==> src/rtl/cu_pkg.sv <==
// cu_pkg: opcodes, ALU select codes and FSM state encodings for the multicycle controller.
package cu_pkg;

    typedef enum logic [3:0] {
        OP_NOOP  = 4'h0,
        OP_LOAD  = 4'h1,
        OP_STORE = 4'h2,
        OP_ADD   = 4'h3,
        OP_SUB   = 4'h4,
        OP_HALT  = 4'h5,
        OP_JMP   = 4'h6,
        OP_BEQ   = 4'h7,
        OP_AND   = 4'h8,
        OP_OR    = 4'h9,
        OP_XOR   = 4'hA,
        OP_BNE   = 4'hB
    } op_e;

    typedef enum logic [2:0] {
        ALU_PASS = 3'd0,
        ALU_ADD  = 3'd1,
        ALU_SUB  = 3'd2,
        ALU_AND  = 3'd3,
        ALU_OR   = 3'd4,
        ALU_XOR  = 3'd5
    } alu_s_e;

    typedef logic [3:0] cu_state_e;

    localparam cu_state_e S_INIT    = 4'd0;
    localparam cu_state_e S_FETCH   = 4'd1;
    localparam cu_state_e S_FETCH_W = 4'd2;
    localparam cu_state_e S_DECODE  = 4'd3;
    localparam cu_state_e S_LD_A    = 4'd4;
    localparam cu_state_e S_LD_B    = 4'd5;
    localparam cu_state_e S_ST      = 4'd6;
    localparam cu_state_e S_ALU     = 4'd7;
    localparam cu_state_e S_JMP     = 4'd8;
    localparam cu_state_e S_BR_CMP  = 4'd9;
    localparam cu_state_e S_BR_RES  = 4'd10;
    localparam cu_state_e S_HALT    = 4'd11;

    function automatic alu_s_e alu_sel(input logic [3:0] op);
        return op == OP_ADD ? ALU_ADD :
               op == OP_SUB ? ALU_SUB :
               op == OP_AND ? ALU_AND :
               op == OP_OR  ? ALU_OR  :
               op == OP_XOR ? ALU_XOR : ALU_PASS;
    endfunction

endpackage

==> src/rtl/control_unit_mc_if.sv <==
// control_unit_mc_if: instruction/flag inputs and registered control strobes between controller and datapath.
interface control_unit_mc_if #(
    parameter int RAW = 4,
    parameter int DAW = 8,
    parameter int OPW = 4,
    parameter int ASW = 4
);
    localparam int IW = OPW + RAW + DAW;

    logic [IW-1:0]  ir;
    logic           alu_z;
    logic           resume;
    logic           pc_clr;
    logic           pc_ic;
    logic           pc_ld;
    logic           pc_add;
    logic [DAW-1:0] pc_tgt;
    logic [RAW-1:0] pc_off;
    logic           ir_ld;
    logic [DAW-1:0] d_addr;
    logic           d_wr;
    logic           rf_s;
    logic           rf_w_en;
    logic [RAW-1:0] rf_a_addr;
    logic [RAW-1:0] rf_b_addr;
    logic [RAW-1:0] rf_w_addr;
    logic [ASW-1:0] alu_s;
    logic           halted;
    logic           illegal;

    modport master (
        input  ir, alu_z, resume,
        output pc_clr, pc_ic, pc_ld, pc_add, pc_tgt, pc_off, ir_ld, d_addr, d_wr,
               rf_s, rf_w_en, rf_a_addr, rf_b_addr, rf_w_addr, alu_s, halted, illegal
    );

    modport slave (
        output ir, alu_z, resume,
        input  pc_clr, pc_ic, pc_ld, pc_add, pc_tgt, pc_off, ir_ld, d_addr, d_wr,
               rf_s, rf_w_en, rf_a_addr, rf_b_addr, rf_w_addr, alu_s, halted, illegal
    );
endinterface

==> src/rtl/cu_decode.sv <==
// cu_decode: maps the opcode field to the state following DECODE and flags undefined opcodes.
module cu_decode
    import cu_pkg::*;
#(
    parameter int OPW = 4
) (
    input  logic [OPW-1:0] op,
    output cu_state_e      next,
    output logic           legal
);
    always_comb begin
        legal = 1'b1;
        case (op)
            OPW'(OP_NOOP):  next = S_FETCH;
            OPW'(OP_LOAD):  next = S_LD_A;
            OPW'(OP_STORE): next = S_ST;
            OPW'(OP_ADD), OPW'(OP_SUB), OPW'(OP_AND), OPW'(OP_OR), OPW'(OP_XOR):
                            next = S_ALU;
            OPW'(OP_HALT):  next = S_HALT;
            OPW'(OP_JMP):   next = S_JMP;
            OPW'(OP_BEQ), OPW'(OP_BNE):
                            next = S_BR_CMP;
            default: begin
                next  = S_HALT;
                legal = 1'b0;
            end
        endcase
    end
endmodule

==> src/rtl/control_unit_mc.sv <==
// control_unit_mc: multicycle fetch/decode/execute sequencer; every control output is a register
// loaded from the current state, so a state's strobes appear during the cycle after it.
module control_unit_mc
    import cu_pkg::*;
#(
    parameter int RAW = 4,
    parameter int DAW = 8,
    parameter int OPW = 4,
    parameter int ASW = 4
) (
    input logic              clk,
    input logic              rst,
    control_unit_mc_if.master bus
);
    localparam int IW = OPW + RAW + DAW;

    if (DAW != 2 * RAW) begin : g_width_check
        $error("control_unit_mc: DAW must equal 2*RAW");
    end

    typedef struct packed {
        logic           pc_clr;
        logic           pc_ic;
        logic           pc_ld;
        logic           pc_add;
        logic [DAW-1:0] pc_tgt;
        logic [RAW-1:0] pc_off;
        logic           ir_ld;
        logic [DAW-1:0] d_addr;
        logic           d_wr;
        logic           rf_s;
        logic           rf_w_en;
        logic [RAW-1:0] rf_a_addr;
        logic [RAW-1:0] rf_b_addr;
        logic [RAW-1:0] rf_w_addr;
        logic [ASW-1:0] alu_s;
        logic           halted;
    } ctrl_t;

    cu_state_e      state, state_n, dec_next;
    ctrl_t          c_q, c_n;
    logic           legal, illegal, taken;
    logic [OPW-1:0] op;
    logic [RAW-1:0] f2, f1, f0;

    assign op = bus.ir[IW-1 -: OPW];
    assign f2 = bus.ir[3*RAW-1 -: RAW];
    assign f1 = bus.ir[2*RAW-1 -: RAW];
    assign f0 = bus.ir[RAW-1:0];
    // Only BEQ/BNE reach BR_RES, so anything that is not BEQ is BNE there.
    assign taken = op == OPW'(OP_BEQ) ? bus.alu_z : !bus.alu_z;

    cu_decode #(.OPW(OPW)) u_decode (
        .op    (op),
        .next  (dec_next),
        .legal (legal)
    );

    always_comb begin
        c_n     = '0;
        state_n = S_INIT;
        case (state)
            S_INIT: begin
                c_n.pc_clr = 1'b1;
                state_n    = S_FETCH;
            end
            S_FETCH: begin
                c_n.ir_ld = 1'b1;
                c_n.pc_ic = 1'b1;
                state_n   = S_FETCH_W;
            end
            S_FETCH_W: state_n = S_DECODE;
            S_DECODE:  state_n = dec_next;
            S_LD_A, S_LD_B: begin
                c_n.d_addr    = {f2, f1};
                c_n.rf_s      = 1'b1;
                c_n.rf_w_addr = f0;
                c_n.rf_w_en   = state == S_LD_B;
                state_n       = state == S_LD_A ? S_LD_B : S_FETCH;
            end
            S_ST: begin
                c_n.d_addr    = {f1, f0};
                c_n.rf_a_addr = f2;
                c_n.d_wr      = 1'b1;
                state_n       = S_FETCH;
            end
            S_ALU: begin
                c_n.rf_a_addr = f2;
                c_n.rf_b_addr = f1;
                c_n.rf_w_addr = f0;
                c_n.rf_w_en   = 1'b1;
                c_n.alu_s     = ASW'(alu_sel(4'(op)));
                state_n       = S_FETCH;
            end
            S_JMP: begin
                c_n.pc_tgt = {f1, f0};
                c_n.pc_ld  = 1'b1;
                state_n    = S_FETCH;
            end
            S_BR_CMP, S_BR_RES: begin
                c_n.rf_a_addr = f2;
                c_n.rf_b_addr = f1;
                c_n.alu_s     = ASW'(ALU_SUB);
                c_n.pc_add    = state == S_BR_RES && taken;
                c_n.pc_off    = state == S_BR_RES && taken ? f0 : '0;
                state_n       = state == S_BR_CMP ? S_BR_RES : S_FETCH;
            end
            S_HALT: begin
                c_n.halted = 1'b1;
                state_n    = bus.resume ? S_FETCH : S_HALT;
            end
            default: state_n = S_INIT;
        endcase
    end

    always_ff @(posedge clk or posedge rst) begin
        if (rst) begin
            state   <= S_INIT;
            c_q     <= '0;
            illegal <= 1'b0;
        end else begin
            state   <= state_n;
            c_q     <= c_n;
            illegal <= illegal | (state == S_DECODE && !legal);
        end
    end

    assign bus.pc_clr    = c_q.pc_clr;
    assign bus.pc_ic     = c_q.pc_ic;
    assign bus.pc_ld     = c_q.pc_ld;
    assign bus.pc_add    = c_q.pc_add;
    assign bus.pc_tgt    = c_q.pc_tgt;
    assign bus.pc_off    = c_q.pc_off;
    assign bus.ir_ld     = c_q.ir_ld;
    assign bus.d_addr    = c_q.d_addr;
    assign bus.d_wr      = c_q.d_wr;
    assign bus.rf_s      = c_q.rf_s;
    assign bus.rf_w_en   = c_q.rf_w_en;
    assign bus.rf_a_addr = c_q.rf_a_addr;
    assign bus.rf_b_addr = c_q.rf_b_addr;
    assign bus.rf_w_addr = c_q.rf_w_addr;
    assign bus.alu_s     = c_q.alu_s;
    assign bus.halted    = c_q.halted;
    assign bus.illegal   = illegal;
endmodule
==> src/flat_wrapper.sv <==
// flat-port wrapper written by rule: the top's interface ports become plain ports
module control_unit_mc_flat import cu_pkg::*;
#(
    parameter int RAW = 4,
    parameter int DAW = 8,
    parameter int OPW = 4,
    parameter int ASW = 4
)
  (clk, rst, bus_ir, bus_alu_z, bus_resume, bus_pc_clr, bus_pc_ic, bus_pc_ld, bus_pc_add, bus_pc_tgt, bus_pc_off, bus_ir_ld, bus_d_addr, bus_d_wr, bus_rf_s, bus_rf_w_en, bus_rf_a_addr, bus_rf_b_addr, bus_rf_w_addr, bus_alu_s, bus_halted, bus_illegal);
  control_unit_mc_if #(.RAW(RAW), .DAW(DAW), .OPW(OPW), .ASW(ASW)) bus_i ();
  input logic clk;
  input logic rst;
  input wire logic [$bits(bus_i.ir)-1:0] bus_ir;
  input wire logic [$bits(bus_i.alu_z)-1:0] bus_alu_z;
  input wire logic [$bits(bus_i.resume)-1:0] bus_resume;
  output wire logic [$bits(bus_i.pc_clr)-1:0] bus_pc_clr;
  output wire logic [$bits(bus_i.pc_ic)-1:0] bus_pc_ic;
  output wire logic [$bits(bus_i.pc_ld)-1:0] bus_pc_ld;
  output wire logic [$bits(bus_i.pc_add)-1:0] bus_pc_add;
  output wire logic [$bits(bus_i.pc_tgt)-1:0] bus_pc_tgt;
  output wire logic [$bits(bus_i.pc_off)-1:0] bus_pc_off;
  output wire logic [$bits(bus_i.ir_ld)-1:0] bus_ir_ld;
  output wire logic [$bits(bus_i.d_addr)-1:0] bus_d_addr;
  output wire logic [$bits(bus_i.d_wr)-1:0] bus_d_wr;
  output wire logic [$bits(bus_i.rf_s)-1:0] bus_rf_s;
  output wire logic [$bits(bus_i.rf_w_en)-1:0] bus_rf_w_en;
  output wire logic [$bits(bus_i.rf_a_addr)-1:0] bus_rf_a_addr;
  output wire logic [$bits(bus_i.rf_b_addr)-1:0] bus_rf_b_addr;
  output wire logic [$bits(bus_i.rf_w_addr)-1:0] bus_rf_w_addr;
  output wire logic [$bits(bus_i.alu_s)-1:0] bus_alu_s;
  output wire logic [$bits(bus_i.halted)-1:0] bus_halted;
  output wire logic [$bits(bus_i.illegal)-1:0] bus_illegal;
  assign bus_i.ir = bus_ir;
  assign bus_i.alu_z = bus_alu_z;
  assign bus_i.resume = bus_resume;
  assign bus_pc_clr = bus_i.pc_clr;
  assign bus_pc_ic = bus_i.pc_ic;
  assign bus_pc_ld = bus_i.pc_ld;
  assign bus_pc_add = bus_i.pc_add;
  assign bus_pc_tgt = bus_i.pc_tgt;
  assign bus_pc_off = bus_i.pc_off;
  assign bus_ir_ld = bus_i.ir_ld;
  assign bus_d_addr = bus_i.d_addr;
  assign bus_d_wr = bus_i.d_wr;
  assign bus_rf_s = bus_i.rf_s;
  assign bus_rf_w_en = bus_i.rf_w_en;
  assign bus_rf_a_addr = bus_i.rf_a_addr;
  assign bus_rf_b_addr = bus_i.rf_b_addr;
  assign bus_rf_w_addr = bus_i.rf_w_addr;
  assign bus_alu_s = bus_i.alu_s;
  assign bus_halted = bus_i.halted;
  assign bus_illegal = bus_i.illegal;
  control_unit_mc #(.RAW(RAW), .DAW(DAW), .OPW(OPW), .ASW(ASW)) u_core (.clk(clk), .rst(rst), .bus(bus_i));
endmodule
==> config.mk <==
export PLATFORM = ihp-sg13g2
export DESIGN_NAME = control_unit_mc_flat
export DESIGN_NICKNAME = d
export VERILOG_FILES = /design/src/rtl/cu_pkg.sv /design/src/rtl/control_unit_mc_if.sv /design/src/rtl/cu_decode.sv /design/src/rtl/control_unit_mc.sv /design/src/flat_wrapper.sv
export SDC_FILE = /design/constraint.sdc
export NUM_CORES = 1
export LEC_CHECK = 0
export BUFFER_PORTS_ARGS = -buffer_cell sg13g2_buf_1
export CAP_MARGIN = 5
export CORE_MARGIN = 22
export CORE_UTILIZATION = 52
export CTS_BUF_LIST = sg13g2_buf_8
export DETAILED_ROUTE_END_ITERATION = 8
export GPL_TIMING_DRIVEN = 1
export PLACE_DENSITY = 0.89
export SYNTH_ARGS = -nofsm -noshare
export SYNTH_HDL_FRONTEND = slang
export SYNTH_HIERARCHICAL = 1
export SYNTH_SLANG_ARGS = --single-unit
==> constraint.sdc <==
create_clock -name clk -period 1.3 [get_ports clk]
set_input_delay 0.13 -clock clk [delete_from_list [all_inputs] [get_ports clk]]
set_output_delay 0.13 -clock clk [all_outputs]
set_load 0.05 [all_outputs]
==> Yosys cells after proc, flatten, opt, wreduce, memory -nomap -nowiden <==
Cells that the tools add are included.
{ "totals": {"register_bits": 48, "wordCells": 83, "output_inout_bits": 46, "inputBits": 20} }
{ "classes": {"n_mux": 28, "bitwise_logic": 1, "reduce_logical": 15, "eq_ne": 22} }
{ "ops": {"columns": ["cell", "count"], "rows": [
  ["== test 4 x 3 -> 1 bit (second input constant)", 8],
  ["== test 4 bit (second input constant)", 8],
  ["two-way mux 4 bit", 7],
  ["case mux 4 bit (7 select lines)", 1],
  ["case mux 4 bit (6 select lines)", 1],
  ["two-way mux 3 bit", 6],
  ["== test 4 x 2 -> 1 bit (second input constant)", 4],
  ["case mux 8 bit (2 select lines)", 1],
  ["OR reduction 12 bit", 1],
  ["two-way mux 1 bit", 9],
  ["== test 4 x 1 -> 1 bit (second input constant)", 2],
  ["zero test 4 bit", 2],
  ["two-way mux 8 bit", 1],
  ["OR reduction 4 bit", 2],
  ["case mux 3 bit (2 select lines)", 1],
  ["OR reduction 2 bit", 3],
  ["OR reduction 3 bit", 2],
  ["OR reduction 5 bit", 1],
  ["logical AND 1 bit", 2],
  ["zero test 1 bit", 2],
  ["case mux 1 bit (2 select lines)", 1],
  ["OR 1 bit", 1]
]} }

==> Depth between registers and ports, before layout <==
{ "logic_depth": {"ltp_word": 7, "mapped_depth": 6, "mapped_depth_nobuf": 6} }

==> Cells and area by module <==
The synthesis kept the hierarchy.
{ "by_module_without_submodules": {"columns": ["mod", "cells_each", "area_per_inst_um2", "seq_area_each_um2", "n_inst"], "rows": [
  ["control_unit_mc", 164, 3458.1, 2351.5, 1],
  ["cu_decode", 15, 148.8, 0.0, 1]
]} }

==> Least setup slack after synthesis <==
No wires, ideal clock.
{ "synth_path": {"path_type": "register -> register", "startpoint": "reg u_core.state[3]", "endpoint": "reg u_core.c_q, in the netlist u_core/bus.pc_tgt[0]", "arrival_time_ps": 643, "stages_incl_launch_ff": 6, "path_buffers": 2, "setup_ps": 116, "required_ps": 1184, "synth_period_minus_slack_ps": 759, "slack_ps": 541, "cell_sequence": "dfrbpq_1 -> nor2b_2 -> buf_8 -> and2_1 -> buf_8 -> and2_1"} }
{ "synth_lines": {"columns": ["element", "line_no", "source"], "rows": [
  ["start: declaration", "control_unit_mc.sv:40", "cu_state_e state, state_n, dec_next;"],
  ["start signal: assignment", "control_unit_mc.sv:122", "state <= state_n;"],
  ["end signal: assignment", "control_unit_mc.sv:123", "c_q <= c_n;"],
  ["end: declaration", "control_unit_mc.sv:41", "ctrl_t c_q, c_n;"]
]} }

==> metrics.csv <==
metric;value;unit
worst skew pair latency;0.17;ns
fin util;0.651;
Max Freq;1030;MHz
Slew @ Worst Pin;0.244;ns
initial antenna violation count;0;
Die X;127;microns
GRT overflow;0;
Root Driver;buf_8;
Core Region;0.00659;sq mm
CP Class;flop to flop;
DRC viols;0;
post-route clock period utilization;0.746;
clk sinks;48;
area grow syn2layout;19.0;%
Worst-path clk slew;0.03;ns
Synth Register Bits;48;
CP required;1.34;ns
proportion of layout cells with a drive suffix above 1;0.0649;
number of antenna diodes;0;
vias in the first global route;1492;
r2r startpoint;u_core/state[1];
max-fanout violation count;0;
Well Taps;0;
Mapped Area;0.00361;sq mm
Worst Hold End;u_core/bus.rf_a_addr[1];
post-synthesis instance total;179;
via count;1461;
fill cell count;315;
CP Capture Type;flop;
Die ar.;0.0162;sq mm
Max Transition Viols Final;0;
fin crit period;0.970;ns
Total Wirelength;6620;microns
Post-layout nets;284;
Netlist cell types;26;
worst slew margin relative to its limit;0.903;
DRT antenna net count;0;
WHS Path Cells;3;
pin count of the biggest net entering global routing;9;
Avg WL per Cell;25.3;microns
Cell Pwr Density;1020;mW/mm^2
Initial Util;0.547;
detailed-router iteration count before antenna repair;4;
Port-buffer cells;64;
worst r2r path cells;4;
Max H-tree Level;3;
Post-DP HPWL;5460;microns
Die H;127;microns
Reg area;0.00235;sq mm
Post-CTS Setup Inserts;0;
hold-fix buffers at CTS;0;
CTS tree;built;
Hold Vio Cnt, Final;0;
Worst Hold Launch;bus_ir[9];
startpoint types;flop;
Hold WC Path Type;primary input to flop;
worst reg2reg setup slack;0.33;ns
Max Cap Viol;0;
yosys warns;5;
VDD IR max;5.67;mV
Starting DRT DRC Count;67;
GP Congestion;0.563;
Vias/cell;5.58;
RSZ-0062 raised after global routing;no;
Core Rows;21;
Critical R2R Capture;u_core/bus.rf_a_addr[1];
post-synthesis sequential area ratio;0.652;
Pleak;0.169;uW
syn avg cell area;20.2;sq um
setup violators final;0;
Tot GR Track Use;0.0584;
cts bufs inserted;9;
clk buf depth;2;
setup tns final;0;ns
first-pass GRT wire length;10100;microns
CP Data Arrival Time;1.01;ns
Ports;66;
status;completed;
Worst Skew;0.00207;ns
Synthesized Nets;199;
post-cts resize count;0;
area used by multi-input combinational logic;0.00104;sq mm
CP Max Fanout;8;
-- per-stage QoR --
step,area [sq um],power (uW),hold slack [ns],setup slack [ns],std cells
floorplan,3610,3380,0.189,0.123,179
global placement,4080,3550,0.298,0.357,253
detailed placement,4080,3580,0.297,0.321,253
CTS,4290,4410,0.127,0.336,262
global route,4290,4550,0.132,0.210,262
finish,4290,4380,0.131,0.330,262
-- area by class of cell --
type | instances | area share
timing repair buffer | 84 | 0.145
tie | 1 | 0.00169
clock buffer | 9 | 0.0495
inverter | 11 | 0.0139
multi-input combinational | 109 | 0.243
sequential | 48 | 0.548
-- worst max path at each step --
stage,from,endpoint,depth (start not counted)
3_5_place_dp,bus_ir[13],u_core/state[2],7
6_report,u_core/state[1],u_core/bus.rf_a_addr[1],4
2_1_floorplan,rst,u_core/bus.alu_s[0],1
5_1_grt,u_core/state[1],u_core/bus.rf_a_addr[0],4
3_3_place_gp,bus_ir[13],u_core/state[2],7
4_1_cts,u_core/state[2],u_core/bus.rf_b_addr[3],4
-- cell usage after synthesis, drive strengths merged --
master | n | share of area
a21o | 3 | 0.011
dfrbpq | 48 | 0.65
a21oi | 11 | 0.028
xor2 | 2 | 0.0080
inv | 11 | 0.017
nor4 | 7 | 0.021
nand3 | 14 | 0.035
and2 | 17 | 0.043
xnor2 | 1 | 0.0040
nand2b | 5 | 0.013
tielo | 1 | 0.0020
mux2 | 1 | 0.0050
a22oi | 4 | 0.012
o21ai | 11 | 0.028
nor2 | 14 | 0.028
or2 | 3 | 0.0075
and3 | 2 | 0.0070
nor2b | 8 | 0.024
nand2 | 5 | 0.011
or4 | 1 | 0.0040
buf | 10 | 0.041
-- logic make-up after synthesis --
logic type                Yosys count  synth area share
and+or+nand+nor                    76             0.194
buffers and inverters              21            0.0573
muxes                               1           0.00503
other                               1           0.00201
DFF                                48             0.652
AOI/OAI and AO/OA                  29            0.0779
xor gates and xnor gates            3            0.0121
-- critical path, cell delays in order, from the launching register on --
cell,delay [ns]
dfrbpq_1,0.23
buf_1,0.19
nor2b_1,0.18
a22oi_1,0.17
nor2_1,0.07
-- state kept, by name, indices dropped and copies added, names as in the netlist, 3 cells and up --
signal                cells
u_core/bus.d_addr         8
u_core/bus.pc_tgt         8
u_core/bus.pc_off         4
u_core/bus.rf_a_addr      4
u_core/bus.rf_b_addr      4
u_core/bus.rf_w_addr      4
u_core/state              4
u_core/bus.alu_s          3
-- cells in the final DEF (no fill, tap or decap), drive strengths merged --
master / count
nor4: 7
dfrbpq: 48
and2: 17
nand3: 14
and3: 2
nor2b: 8
nand2b: 5
buf: 93
a21o: 3
xor2: 2
mux2: 1
or2: 3
nand2: 5
nor2: 14
a22oi: 4
or4: 1
tielo: 1
a21oi: 11
o21ai: 11
xnor2: 1
inv: 11
-- where the power goes --
group	internal (uW)	total (uW)	switching (uW)
logic	285	1070	788
registers	2390	2480	85.7
clock network	508	828	320
-- metal layers --
| metal | vias up | global-route usage | wire length (microns) |
|---|---|---|---|
| Metal5 | - | 0 | 0 |
| Metal2 | 644 | 0.154 | 3680 |
| Metal3 | 14 | 0.0880 | 2910 |
| Metal1 | 803 | - | - |
| Metal4 | 0 | 0 | 31 |
(Power assumes the default switching activity.)
